[src/rtl/pw_bit_rx.sv]
// Pulse-width bit receiver. Measures the high time of each bit cell on rxd,
// slices it against a threshold to get a bit, and packs bits MSB-first into
// words on an AXI-Stream master. A long low period ends the frame, and the
// final word of the frame is marked with tlast.
module pw_bit_rx #(
  parameter int COUNTER_WIDTH        = 8,
  parameter int DATA_AXIS_DATA_WIDTH = 8,
  parameter int CFG_AXIS_DATA_WIDTH  = 8
) (
  input  logic                             aclk,
  input  logic                             areset,
  input  logic                             rxd,
  input  logic [CFG_AXIS_DATA_WIDTH-1:0]   threshold,
  input  logic [CFG_AXIS_DATA_WIDTH-1:0]   timeout,
  output logic [DATA_AXIS_DATA_WIDTH-1:0]  data_m_axis_tdata,
  output logic                             data_m_axis_tlast,
  output logic                             data_m_axis_tvalid,
  input  logic                             data_m_axis_tready,
  output logic                             overrun,
  output logic                             frame_err
);

  localparam int BitCntW = $clog2(DATA_AXIS_DATA_WIDTH + 1);
  localparam logic [BitCntW-1:0] LastBit = BitCntW'(DATA_AXIS_DATA_WIDTH - 1);

  typedef enum logic [1:0] {
    WAIT_LOW,
    IDLE,
    HIGH,
    LOW
  } state_t;

  state_t                          r_state;
  logic                            r_sync1;
  logic                            r_rxdS;
  logic [COUNTER_WIDTH-1:0]        r_highCnt;
  logic [COUNTER_WIDTH-1:0]        r_lowCnt;
  logic [DATA_AXIS_DATA_WIDTH-2:0] r_shreg;
  logic [BitCntW-1:0]              r_bitCnt;
  logic [DATA_AXIS_DATA_WIDTH-1:0] r_pendData;
  logic                            r_pendValid;
  logic [DATA_AXIS_DATA_WIDTH-1:0] r_tdata;
  logic                            r_tlast;
  logic                            r_tvalid;
  logic                            r_overrun;
  logic                            r_frameErr;

  logic [COUNTER_WIDTH-1:0]        w_thresholdExt;
  logic [COUNTER_WIDTH-1:0]        w_timeoutExt;
  logic                            w_timeoutOn;
  logic                            w_bit;
  logic [DATA_AXIS_DATA_WIDTH-1:0] w_word;
  logic                            w_fall;
  logic                            w_rise;
  logic                            w_wordDone;
  logic                            w_timeoutHit;
  logic                            w_push;
  logic [DATA_AXIS_DATA_WIDTH-1:0] w_pushData;
  logic                            w_pushLast;

  assign w_thresholdExt = COUNTER_WIDTH'(threshold);
  assign w_timeoutExt   = COUNTER_WIDTH'(timeout);
  assign w_timeoutOn    = (timeout != '0);

  // Two-flop synchroniser; left out of reset so a line held high through
  // reset is already visible as high when reset releases.
  always_ff @(posedge aclk) begin
    r_sync1 <= rxd;
    r_rxdS  <= r_sync1;
  end

  // Line events and the word that the push logic would hand to the output.
  always_comb begin
    w_bit        = (r_highCnt >= w_thresholdExt);
    w_word       = {r_shreg, w_bit};
    w_fall       = (r_state == HIGH) && !r_rxdS;
    w_rise       = (r_state == LOW) && r_rxdS;
    w_wordDone   = w_fall && (r_bitCnt == LastBit);
    w_timeoutHit = (r_state == LOW) && !r_rxdS && w_timeoutOn &&
                   (r_lowCnt == w_timeoutExt);
    w_push       = 1'b0;
    w_pushData   = w_word;
    w_pushLast   = 1'b0;
    if (w_wordDone && !w_timeoutOn) begin
      w_push     = 1'b1;
      w_pushData = w_word;
      w_pushLast = 1'b0;
    end else if (r_pendValid && w_rise) begin
      w_push     = 1'b1;
      w_pushData = r_pendData;
      w_pushLast = 1'b0;
    end else if (r_pendValid && w_timeoutHit) begin
      w_push     = 1'b1;
      w_pushData = r_pendData;
      w_pushLast = 1'b1;
    end
  end

  // Receive state machine plus the single-entry output register.
  always_ff @(posedge aclk) begin
    if (areset) begin
      r_state     <= WAIT_LOW;
      r_highCnt   <= '0;
      r_lowCnt    <= '0;
      r_shreg     <= '0;
      r_bitCnt    <= '0;
      r_pendData  <= '0;
      r_pendValid <= 1'b0;
      r_tdata     <= '0;
      r_tlast     <= 1'b0;
      r_tvalid    <= 1'b0;
      r_overrun   <= 1'b0;
      r_frameErr  <= 1'b0;
    end else begin
      r_overrun  <= 1'b0;
      r_frameErr <= 1'b0;

      case (r_state)
        WAIT_LOW: begin
          if (!r_rxdS) begin
            r_state <= IDLE;
          end
        end
        IDLE: begin
          if (r_rxdS) begin
            r_state   <= HIGH;
            r_highCnt <= COUNTER_WIDTH'(1);
          end
        end
        HIGH: begin
          if (r_rxdS) begin
            if (r_highCnt != '1) begin
              r_highCnt <= r_highCnt + COUNTER_WIDTH'(1);
            end
          end else begin
            r_shreg  <= w_word[DATA_AXIS_DATA_WIDTH-2:0];
            r_state  <= LOW;
            r_lowCnt <= COUNTER_WIDTH'(1);
            if (w_wordDone) begin
              r_bitCnt <= '0;
              if (w_timeoutOn) begin
                r_pendData  <= w_word;
                r_pendValid <= 1'b1;
              end
            end else begin
              r_bitCnt <= r_bitCnt + BitCntW'(1);
            end
          end
        end
        LOW: begin
          if (w_timeoutHit) begin
            r_state     <= IDLE;
            r_pendValid <= 1'b0;
            if (r_bitCnt != '0) begin
              r_frameErr <= 1'b1;
              r_bitCnt   <= '0;
            end
          end else if (r_rxdS) begin
            r_state     <= HIGH;
            r_highCnt   <= COUNTER_WIDTH'(1);
            r_pendValid <= 1'b0;
          end else if (r_lowCnt != '1) begin
            r_lowCnt <= r_lowCnt + COUNTER_WIDTH'(1);
          end
        end
        default: r_state <= WAIT_LOW;
      endcase

      if (w_push) begin
        if (!r_tvalid || data_m_axis_tready) begin
          r_tdata  <= w_pushData;
          r_tlast  <= w_pushLast;
          r_tvalid <= 1'b1;
        end else begin
          r_overrun <= 1'b1;
        end
      end else if (r_tvalid && data_m_axis_tready) begin
        r_tvalid <= 1'b0;
      end
    end
  end

  assign data_m_axis_tdata  = r_tdata;
  assign data_m_axis_tlast  = r_tlast;
  assign data_m_axis_tvalid = r_tvalid;
  assign overrun            = r_overrun;
  assign frame_err          = r_frameErr;

endmodule
[config.mk]
export PLATFORM = asap7
export DESIGN_NAME = pw_bit_rx
export DESIGN_NICKNAME = d
export VERILOG_FILES = /design/src/rtl/pw_bit_rx.sv
export SDC_FILE = /design/constraint.sdc
export NUM_CORES = 1
export LEC_CHECK = 0
export ABC_AREA = 1
export BUFFER_PORTS_ARGS = -buffer_cell BUFx2_ASAP7_75t_R
export CORE_MARGIN = 1
export CORE_UTILIZATION = 55
export CORNER = WC
export DETAILED_ROUTE_END_ITERATION = 10
export GPL_TIMING_DRIVEN = 0
export PLACE_DENSITY = 0.84
export SETUP_SLACK_MARGIN = 30.0
export SLEW_MARGIN = 20
export SYNTH_ARGS = -nofsm -noshare
export SYNTH_HDL_FRONTEND = slang
export SYNTH_SLANG_ARGS = --single-unit
[constraint.sdc]
# times in ps, capacitances in fF
create_clock -name aclk -period 550 [get_ports aclk]
set_input_delay 55 -clock aclk [delete_from_list [all_inputs] [get_ports aclk]]
set_output_delay 55 -clock aclk [all_outputs]
set_load 2 [all_outputs]
* After elaboration in Yosys (flattened, before gate mapping)
Cells that the tools add are included.
** Storage, ports and cells
- Output and inout port bits :: 12
- Bits of input ports :: 20
- Register bits :: 52
- Logic and storage cells :: 112
** Operators by class
- Magnitude comparators :: 1
- $add $sub $neg :: 3
- Equality and inequality tests :: 20
- Bitwise gates (word level) :: 4
- Reduce and logical (&&, ||, !) cells :: 31
- Multiplexer cells :: 39
** Operators with widths (count)
- $mux 8 :: 11
- $pmux 8 s3 :: 1
- $add 8x1->8 const B :: 2
- $mux 4 :: 4
- $ne 2x2->1 const B :: 8
- $ne 8x8->1 const B :: 2
- $pmux 8 s2 :: 1
- $mux 1 :: 15
- $reduce_and 4->1 :: 3
- $logic_and 1x1->1 :: 10
- $reduce_and 5->1 :: 2
- $eq 8x8->1 :: 1
- $ge 8x8->1 :: 1
- $mux 2 :: 4
- $ne 2x1->1 const B :: 4
- $pmux 2 s4 :: 1
- $pmux 4 s2 :: 1
- $reduce_and 2->1 :: 4
- $reduce_bool 8->1 :: 1
- $add 4x1->4 const B :: 1
- $eq 2x2->1 const B :: 2
- $eq 4x3->1 const B :: 1
- $not 1->1 :: 4
- $reduce_bool 2->1 :: 2
- 10 further kinds :: 12

* Depth between registers and ports, before layout
Gate-level depths: netlist of the first run.
- Word-level depth :: 10
- Mapped depth :: 12
- Depth with buffers taken out :: 12

* Worst setup path before layout of the first run
No wires, ideal clock.
- Kind :: reg2reg
- From :: reg r_highCnt[1]
- To :: reg r_highCnt[4]
- Cell stages (with the launch flop) :: 12
- Clock period less this slack :: 469.9 ps
- Setup slack :: 80.1 ps
- Library setup time :: 29.9 ps
- Arrival time :: 440.0 ps
- Path buffers :: 0
- Required time :: 520.1 ps
- Cell sequence :: DFFHQNx1 > INVx2 > NAND2x2 > NOR2x2 > NAND2x2 > NOR2x2 > NAND2x2 > NOR2x1 > AOI21x1 > INVx2 > OR2x2 > AOI21x1
** Between the ends
- Word-level cells in the longest chain between the ends :: 4
- Elaborated cells between the ends (all ways) :: 7
- Those cells by class :: 1 x add/sub; 2 x eq/ne; 3 x mux; 1 x reduce/logical
** Ends and longest elaborated chain
- from (decl) :: line 36 : logic [COUNTER_WIDTH-1:0] r_highCnt;
- from (signal assigned) :: line 133 : r_highCnt <= r_highCnt + COUNTER_WIDTH'(1);
- $add 8x1->8 :: line 133
- $mux 8 :: line 132 : if (r_highCnt != '1) begin
- $mux 8 :: line 131 : if (r_rxdS) begin
- $pmux 8 s3 :: line 118 : case (r_state)
Several ways; a longest one is shown, not always the timed one. The select of a mux whose other input is x is not followed.
A chain may end at the register's enable or synchronous reset.

* Worst setup path after layout of the first run
- From :: reg r_state[0]
- To :: reg r_tlast, in the netlist data_m_axis_tlast
** Between the ends
- Word-level cells in the longest chain between the ends :: 9
- Elaborated cells between the ends (all ways) :: 17
- Those cells by class :: 2 x eq/ne; 5 x mux; 10 x reduce/logical
** Ends and longest elaborated chain
- from (decl) :: line 33 : state_t r_state;
- from (signal assigned) :: line 102 : r_state <= WAIT_LOW;
- from (signal assigned) :: line 121 : r_state <= IDLE;
- from (signal assigned) :: line 126 : r_state <= HIGH;
- $eq 2x2->1 :: line 77, 79
- $logic_and 1x1->1 (3 in a row) :: line 79 : w_timeoutHit = (r_state == LOW) && !r_rxdS && w_timeoutOn &&
- $logic_and 1x1->1 :: line 92 : end else if (r_pendValid && w_timeoutHit) begin
- $mux 1 :: line 92
- $mux 1 :: line 88 : end else if (r_pendValid && w_rise) begin
- $mux 1 :: line 84 : if (w_wordDone && !w_timeoutOn) begin
- $reduce_and 2->1 (no source line)
- to (signal assigned) :: line 172 : r_tlast <= w_pushLast;
- to (decl) :: line 43 : logic r_tlast;
Several ways; a longest one is shown, not always the timed one.

==> flow_metrics.env, run 1 <==
export IMPL_critPathArrivalTime_ps=569
export IMPL_drt_iter0_markers=72
export IMPL_yosys_cell_types_count=27
export IMPL_floorplan_initialDensity=0.561
export IMPL_clk_pin_slew_ps=82
export IMPL_synth_top_cell_area_share=0.319
export IMPL_worst_pin_slew_ps=169
export IMPL_die_h_um=11.3
export IMPL_ant_nets=0
export IMPL_row_count=34
export IMPL_maxSlewHeadroom=0.473
export IMPL_min_path_type="input port to flop"
export IMPL_htree_levels=2
export IMPL_drv_cap=0
export IMPL_grt_max_degree=19
export IMPL_cts_max_path_buffers=2
export IMPL_drive_gt1_frac=0.315
export IMPL_async_flop_share=0
export IMPL_final_cells=515
export IMPL_antenna_cells=0
export IMPL_final_cell_mix="NAND2x1, INVx1, NOR2x1, DFFHQNx1, BUFx2"
export IMPL_die_width_um=11.3
export IMPL_hold_viol_final=0
export IMPL_grt_usage=0.0762
export IMPL_hpwl_um=594
export IMPL_wl_um=748
export IMPL_vias=3156
export IMPL_fin_crit_sh=0.908
export IMPL_yosys_warnings=1
export IMPL_fillCellCount=453
export IMPL_synth_top_cell_by_area="DFFHQNx1"
export IMPL_ir_drop_mv=1.23
export IMPL_yosysSeqAreaShare=0.319
export IMPL_clock_sinks=52
export IMPL_slew_viol_final=0
export IMPL_final_area_sq_um=53.6
export IMPL_crit_path_start_kind="flop"
export IMPL_fin_nets=466
export IMPL_p_total_uw=166
export IMPL_drt_vias_per_instance=6.13
export IMPL_cts_tree="built"
export IMPL_root_buffer="BUFx2"
export IMPL_place_congestion=0.533
export IMPL_status="finished, final reports clean"
export IMPL_port_buffers=30
export IMPL_syn_nets=421
export IMPL_min_period_ps=499
export IMPL_p_leak_nw=671
export IMPL_synthCells=401
export IMPL_crit_required_ps=619
export IMPL_grt_first_pass_wirelength_mm=1.28
export IMPL_clock_fmax_mhz=2000
export IMPL_skew_ps=11.8
export IMPL_ctsResizeCount=0
export IMPL_worstPathMaxFanout=10
export IMPL_seq_area_sq_um=15.2
export IMPL_globalRouteOverflowTotal=0
export IMPL_place_area_sq_um=51.7
export IMPL_utilization=0.632
export IMPL_avgSynthCellArea_sq_um=0.119
export IMPL_final_common_cell="NAND2x1"
export IMPL_dp_cells=499
export IMPL_ys_seq_elements=52
export IMPL_synth_area_sq_um=47.5
export IMPL_rsz0062_at_grt="no"
export IMPL_drt_first_pass_iters=3
export IMPL_dieArea_sq_um=128
export IMPL_synthFlopType="DFFHQNx1"
export IMPL_multiInputGateArea_sq_um=28.8
export IMPL_worstSetupPathType="flop to flop"
export IMPL_num_io_pins=32
export IMPL_syn_to_final_growth_pct=12.8
export IMPL_drc=0
export IMPL_final_setup_tns_ps=0
export IMPL_final_setup_viol_count=0
export IMPL_wire_per_inst_um=1.45
export IMPL_numCtsBuffers=5
export IMPL_grt_pass1_vias=3167
export IMPL_core_sq_um=84.8
export IMPL_end_kind="flop"
export IMPL_synth_top_cells_by_area="DFFHQNx1, NAND2x1, NOR2x1"
export IMPL_powerDensity_mw_per_mm2=3090
export IMPL_clock_latency_ps=92
[power breakdown]
group / leakage (nW) / internal [mW] / total [mW] / switching (mW)
sequential: 133 / 0.0890 / 0.0900 / 0.000850
clock: 18.6 / 0.0243 / 0.0557 / 0.0314
combinational: 520 / 0.00878 / 0.0200 / 0.0107
total: 671 / 0.122 / 0.166 / 0.0430
[timing repair]
item	CTS	global route
setup buffers	1	2
hold buffers	4	1
pin swaps	1	1
endpoints found under the hold margin	4	1
endpoints found under the setup margin	3	2
[critical path, stage by stage (launching register included)]
cell	delay (ps)
DFFHQNx1	124
NOR2x2	50
NAND2x2	31
INVx1	24
OAI21x1	21
NOR3x1	25
AOI21x1	19
BUFx6f	39
AOI21x1	75
NOR2x1	41
NOR2x1	21
[area by class of cell]
cell class,count,area share
tap,68,0.0370
multi-input combinational,277,0.537
sequential,52,0.283
clock buffer,6,0.0150
buffer,8,0.0136
clock inverter,2,0.00816
timing repair buffer,38,0.0530
inverter,64,0.0533
[Yosys cell counts, drive strengths merged (4+ instances only)]
library cell  number
AND2               6
AND3              11
AO21               7
AOI21             23
BUF                8
DFFHQN            52
INV               64
NAND2             73
NOR2              58
OA21              43
OAI21             15
OR3                4
XNOR2              9
XOR2              12
[worst paths after layout]
kind | startpoint | to | slack [ps] | depth (start not counted)
worst max-delay path | r_state[0] | data_m_axis_tlast | 51 | 10
worst max register to register | r_state[0] | data_m_axis_tlast | 51 | 10
worst min-delay path | areset | r_lowCnt[7] | 15 | 3
worst min register to register | r_sync1 | r_rxdS | 61 | 1
[state kept, by name (all words and copies together), names as in the netlist, 2 cells and up]
signal and count:
data_m_axis_tdata 8, r_pendData 8, r_lowCnt 8, r_highCnt 8
r_state 2, r_shreg 7, r_bitCnt 4
[cell families (layout without fill, tap and decap cells)]
| kind of cell | after synthesis | in the layout | share of synthesized area |
|---|---|---|---|
| AO/OA/AOI/OAI | 96 | 96 | 0.223 |
| XOR/XNOR | 21 | 21 | 0.0709 |
| adder cells (fa/ha/maj) | 1 | 1 | 0.00276 |
| buffers and inverters | 72 | 118 | 0.0755 |
| flip-flops | 52 | 52 | 0.319 |
| AND/OR/NAND/NOR | 159 | 159 | 0.309 |
[routing by layer]
| metal | wire, um | up-vias | global-route usage |
|---|---|---|---|
| M1 | - | 1346 | - |
| M2 | 281 | 1691 | 0.154 |
| M3 | 399 | 97 | 0.174 |
| M4 | 45 | 22 | 0.0200 |
| M5 | 22 | 0 | 0.0191 |
| M6 | 0 | 0 | 0 |
| M7 | 0 | - | 0 |
[metrics by stage]
stage	worst slack [ps]	hold WS, ps
finish	50.7	15.3
global route	30.6	12.9
CTS	30.9	1.75
detailed placement	40.2	64.2
global placement	46.9	62.8
floorplan	80.1	39.0
Power figures use the tool's default switching activity.
==> run 2: changes to the inputs <==
- CTS_BUF_LIST: unset -> BUFx8_ASAP7_75t_R
==> flow_metrics.env, run 2 (synthesis results as in run 1) <==
export IMPL_status="finished, final reports clean"
export IMPL_numCtsBuffers=5
export IMPL_ant_nets=0
export IMPL_swShare=0.258
export IMPL_routed_top_layer="M5"
export IMPL_die_h_um=11.3
export IMPL_antenna_cells=0
export IMPL_dr_wl_m4_um=45
export IMPL_crit_required_ps=599
export IMPL_vias=3160
export IMPL_hpwl_um=594
export IMPL_clock_latency_ps=71
export IMPL_row_count=34
export IMPL_port_buffers=30
export IMPL_grt_first_pass_wirelength_mm=1.27
export IMPL_worstPathMaxFanout=7
export IMPL_drive_gt1_frac=0.308
export IMPL_drt_first_pass_iters=3
export IMPL_p_sw_uw=43.8
export IMPL_grt_pass1_vias=3152
export IMPL_end_kind="flop"
export IMPL_place_congestion=0.533
export IMPL_min_period_ps=483
export IMPL_min_path_type="input port to flop"
export IMPL_slew_viol_final=0
export IMPL_worstSetupPathType="flop to flop"
export IMPL_multiInputGateArea_sq_um=28.8
export IMPL_cts_tree="built"
export IMPL_syn_to_final_growth_pct=12.3
export IMPL_ir_drop_mv=1.62
export IMPL_critPathArrivalTime_ps=532
export IMPL_fillCellCount=445
export IMPL_utilization=0.630
export IMPL_wire_per_inst_um=1.47
export IMPL_crit_path_start_kind="flop"
export IMPL_seq_area_sq_um=15.2
export IMPL_dieArea_sq_um=128
export IMPL_cts_max_path_buffers=2
export IMPL_clock_fmax_mhz=2070
export IMPL_combPwrFrac=0.115
export IMPL_rsz0062_at_grt="no"
export IMPL_globalRouteOverflowTotal=0
export IMPL_fin_crit_sh=0.878
export IMPL_hold_viol_final=0
export IMPL_num_io_pins=32
export IMPL_skew_ps=4.29
export IMPL_final_setup_tns_ps=0
export IMPL_final_common_cell="NAND2x1"
export IMPL_wl_um=749
export IMPL_ctsResizeCount=0
export IMPL_htree_levels=2
export IMPL_seqPwrFrac=0.533
export IMPL_root_buffer="BUFx8"
export IMPL_p_int_uw=125
export IMPL_maxSlewHeadroom=0.486
export IMPL_drv_cap=0
export IMPL_die_width_um=11.3
export IMPL_final_setup_viol_count=0
export IMPL_drc=0
export IMPL_grt_max_degree=19
export IMPL_wl_m3_um=399
export IMPL_floorplan_initialDensity=0.561
export IMPL_p_leak_nw=669
export IMPL_wl_m2_um=280
export IMPL_worst_pin_slew_ps=164
export IMPL_fin_nets=461
export IMPL_final_cell_mix="NAND2x1, INVx1, NOR2x1, DFFHQNx1, OA21x2"
export IMPL_drt_iter0_markers=91
export IMPL_powerDensity_mw_per_mm2=3170
export IMPL_core_sq_um=84.8
export IMPL_grt_usage=0.0758
export IMPL_clk_pin_slew_ps=29
export IMPL_clock_sinks=52
export IMPL_pwr_share_clk=0.352
export IMPL_drt_vias_per_instance=6.20
## run 2: cell count changes in the layout (fill, tap and decap cells not counted)
cell    before  now
BUFx2       48   38
BUFx8        0    5
BUFx24       1    0
INVx4        0    1
## run 2: repair_timing
item	4_1_cts	5_1_grt
hold buffers	1	0
setup buffers	0	2
endpoints found under the hold margin	1	0
endpoints found under the setup margin	0	10
## run 2: power groups by stage
| stage | registers [mW] | logic [mW] | clock network, mW |
|---|---|---|---|
| after floorplan | 0.0934 | 0.0153 | 0 |
| after global placement | 0.0935 | 0.0190 | 0 |
| after detailed placement | 0.0935 | 0.0193 | 0 |
| after CTS | 0.0902 | 0.0195 | 0.0604 |
| after global routing | 0.0902 | 0.0205 | 0.0632 |
| final | 0.0902 | 0.0195 | 0.0596 |
## run 2: final cells by class
type,count,share of cell area
buffer,8,0.0137
clock buffer,5,0.0164
clock inverter,3,0.00983
inverter,64,0.0535
multi-input combinational,277,0.539
sequential,52,0.284
tap,68,0.0371
timing repair buffer,33,0.0464
## run 2: path summary, 6_finish.rpt
path,startpoint,endpoint,slack [ps],depth (start not counted)
worst min register to register,r_sync1,r_rxdS,64,1
worst max register to register,r_lowCnt[0],r_lowCnt[6],67,9
worst max-delay path,r_lowCnt[0],r_lowCnt[6],67,9
worst min-delay path,rxd,r_sync1,11,2
## run 2: routing by layer
layer | vias up | GRT usage
M1 | 1336 | -
M2 | 1703 | 0.152
M3 | 95 | 0.171
M4 | 26 | 0.0223
M5 | 0 | 0.0211
M6 | 0 | 0
M7 | - | 0
## run 2: worst max-delay path, stage by stage, from the launching register on
cell and delay, ps:
DFFHQNx1 110, INVx1 53, AND3x1 46, NAND2x1 28
NOR2x1 29, NAND2x1 34, NOR2x1 36, AOI21x1 72
NAND2x1 30, AOI21x1 21
## run 2: metrics by stage
| step | setup WS (ps) | total power, mW | area, sq um | hold WS (ps) | std cells |
|---|---|---|---|---|---|
| 6_report | 66.8 | 0.169 | 53.4 | 10.6 | 510 |
| 5_1_grt | 43.8 | 0.174 | 53.4 | 7.36 | 510 |
| 4_1_cts | 39.2 | 0.170 | 53.2 | 9.53 | 508 |
| 3_5_place_dp | 40.2 | 0.113 | 51.7 | 64.2 | 499 |
| 3_3_place_gp | 46.9 | 0.113 | 51.7 | 62.8 | 499 |
| 2_1_floorplan | 80.1 | 0.109 | 47.5 | 39.0 | 401 |
==> run 3: changes to the inputs <==
- CELL_PAD_IN_SITES_DETAIL_PLACEMENT: unset -> 0
- CELL_PAD_IN_SITES_GLOBAL_PLACEMENT: unset -> 1
- CORE_UTILIZATION: 55 -> 48
- HOLD_SLACK_MARGIN: unset -> 2.0
- PLACE_DENSITY: 0.84 -> 0.91
==> flow_metrics.env, run 3 (synthesis results as in run 1) <==
export IMPL_multiInputGateArea_sq_um=28.8
export IMPL_min_period_ps=482
export IMPL_fin_ws_ps=67.8
export IMPL_reg2reg_depth=9
export IMPL_final_cell_mix="NAND2x1, INVx1, NOR2x1, DFFHQNx1, OA21x2"
export IMPL_fin_crit_sh=0.877
export IMPL_grt_max_degree=16
export IMPL_seq_area_sq_um=15.2
export IMPL_final_setup_viol_count=0
export IMPL_holdWs_ps=12.6
export IMPL_clock_fmax_mhz=2070
export IMPL_pre_cts_slack_ps=41.8
export IMPL_place_congestion=0.532
export IMPL_min_path_cells=2
export IMPL_port_buffers=30
export IMPL_crit_required_ps=600
export IMPL_cts_max_path_buffers=2
export IMPL_powerDensity_mw_per_mm2=3230
export IMPL_root_buffer="BUFx8"
export IMPL_place_area_sq_um=51.8
export IMPL_core_sq_um=96.1
export IMPL_min_path_type="input port to flop"
export IMPL_final_setup_tns_ps=0
export IMPL_vias=3106
export IMPL_ir_drop_mv=2.05
export IMPL_cts_tree="built"
export IMPL_worstSetupPathType="flop to flop"
export IMPL_htree_levels=2
export IMPL_drive_gt1_frac=0.308
export IMPL_dp_cells=503
export IMPL_dr_wl_m4_um=40
export IMPL_worstHoldStart="rxd"
export IMPL_grt_pass1_vias=3111
export IMPL_hpwl_um=593
export IMPL_die_h_um=12.0
export IMPL_r2r_start="r_lowCnt[0]"
export IMPL_num_io_pins=32
export IMPL_fillCellCount=524
export IMPL_numCtsBuffers=5
export IMPL_hold_viol_final=0
export IMPL_dieArea_sq_um=143
export IMPL_slew_viol_final=0
export IMPL_wl_um=734
export IMPL_drt_vias_per_instance=6.04
export IMPL_grt_usage=0.0684
export IMPL_wire_per_inst_um=1.43
export IMPL_crit_start="r_lowCnt[0]"
export IMPL_clock_latency_ps=70
export IMPL_rsz0062_at_grt="no"
export IMPL_critPathArrivalTime_ps=532
export IMPL_drc=0
export IMPL_final_area_sq_um=53.4
export IMPL_status="finished, final reports clean"
export IMPL_antenna_cells=0
export IMPL_p_leak_nw=672
export IMPL_clock_sinks=52
export IMPL_drv_cap=0
export IMPL_fin_nets=461
export IMPL_final_common_cell="NAND2x1"
export IMPL_die_width_um=12.0
export IMPL_maxSlewHeadroom=0.496
export IMPL_end_kind="flop"
export IMPL_wl_m2_um=286
export IMPL_floorplan_initialDensity=0.495
export IMPL_syn_to_final_growth_pct=12.4
export IMPL_worstPathMaxFanout=7
export IMPL_final_cells=514
export IMPL_ant_nets=0
export IMPL_crit_path_start_kind="flop"
export IMPL_clk_pin_slew_ps=27
export IMPL_wl_m3_um=382
export IMPL_row_count=36
export IMPL_grt_first_pass_wirelength_mm=1.28
export IMPL_skew_ps=3.85
export IMPL_drt_first_pass_iters=2
export IMPL_drt_iter0_markers=70
export IMPL_worst_pin_slew_ps=161
export IMPL_globalRouteOverflowTotal=0
run 3: cell count changes in the layout (fill, tap and decap cells not counted):
cell / before / now
BUFx8: 5 / 7
INVx3: 0 / 1
CKINVDCx5p33: 1 / 0
INVx4: 1 / 0
INVx6: 1 / 0
run 3: final timing paths:
path	end	slack, ps
max	r_lowCnt[1]	68
min	r_sync1	13
max reg2reg	r_lowCnt[1]	68
min reg2reg	r_rxdS	63
run 3: repair_timing:
| action | CTS | global route |
|---|---|---|
| setup endpoints to repair | 0 | 10 |
| hold buffers | 1 | 0 |
| resized for setup | 0 | 0 |
| endpoints found under the hold margin | 1 | 0 |
| setup buffers | 0 | 2 |
run 3: critical path, cell delays in order, from the launching register on:
cell      delay [ps]
DFFHQNx1         112
INVx1             54
AND3x1            46
NAND2x1           28
NOR2x1            29
NAND2x1           35
NOR2x1            36
AOI21x1           70
NAND2x1           29
AOI21x1           22
run 3: power breakdown:
part           internal [mW]  switching (mW)
Clock                 0.0344          0.0280
Sequential            0.0893        0.000910
Combinational        0.00843          0.0105
run 3: layout make-up:
type                            count  share of cell area
Buffer                              8              0.0137
Clock inverter                      1             0.00137
Sequential cell                    52               0.284
Multi-Input combinational cell    277               0.539
Tap cell                           72              0.0393
Timing Repair Buffer               33              0.0464
Inverter                           64              0.0535
Clock buffer                        7              0.0229
run 3: stage by stage:
| step | utilization | total power [mW] |
|---|---|---|
| floorplan | - | 0.109 |
| global placement | 0.539 | 0.113 |
| detailed placement | 0.539 | 0.113 |
| CTS | 0.554 | 0.173 |
| global route | 0.556 | 0.177 |
| finish | 0.556 | 0.172 |
run 3: layer usage:
layer,vias up,part of all wire,GRT usage
M7,-,0,0
M4,28,0.054,0.0175
M2,1646,0.39,0.144
M6,0,0,0
M3,96,0.52,0.152
M1,1336,-,-
M5,0,0.031,0.0161
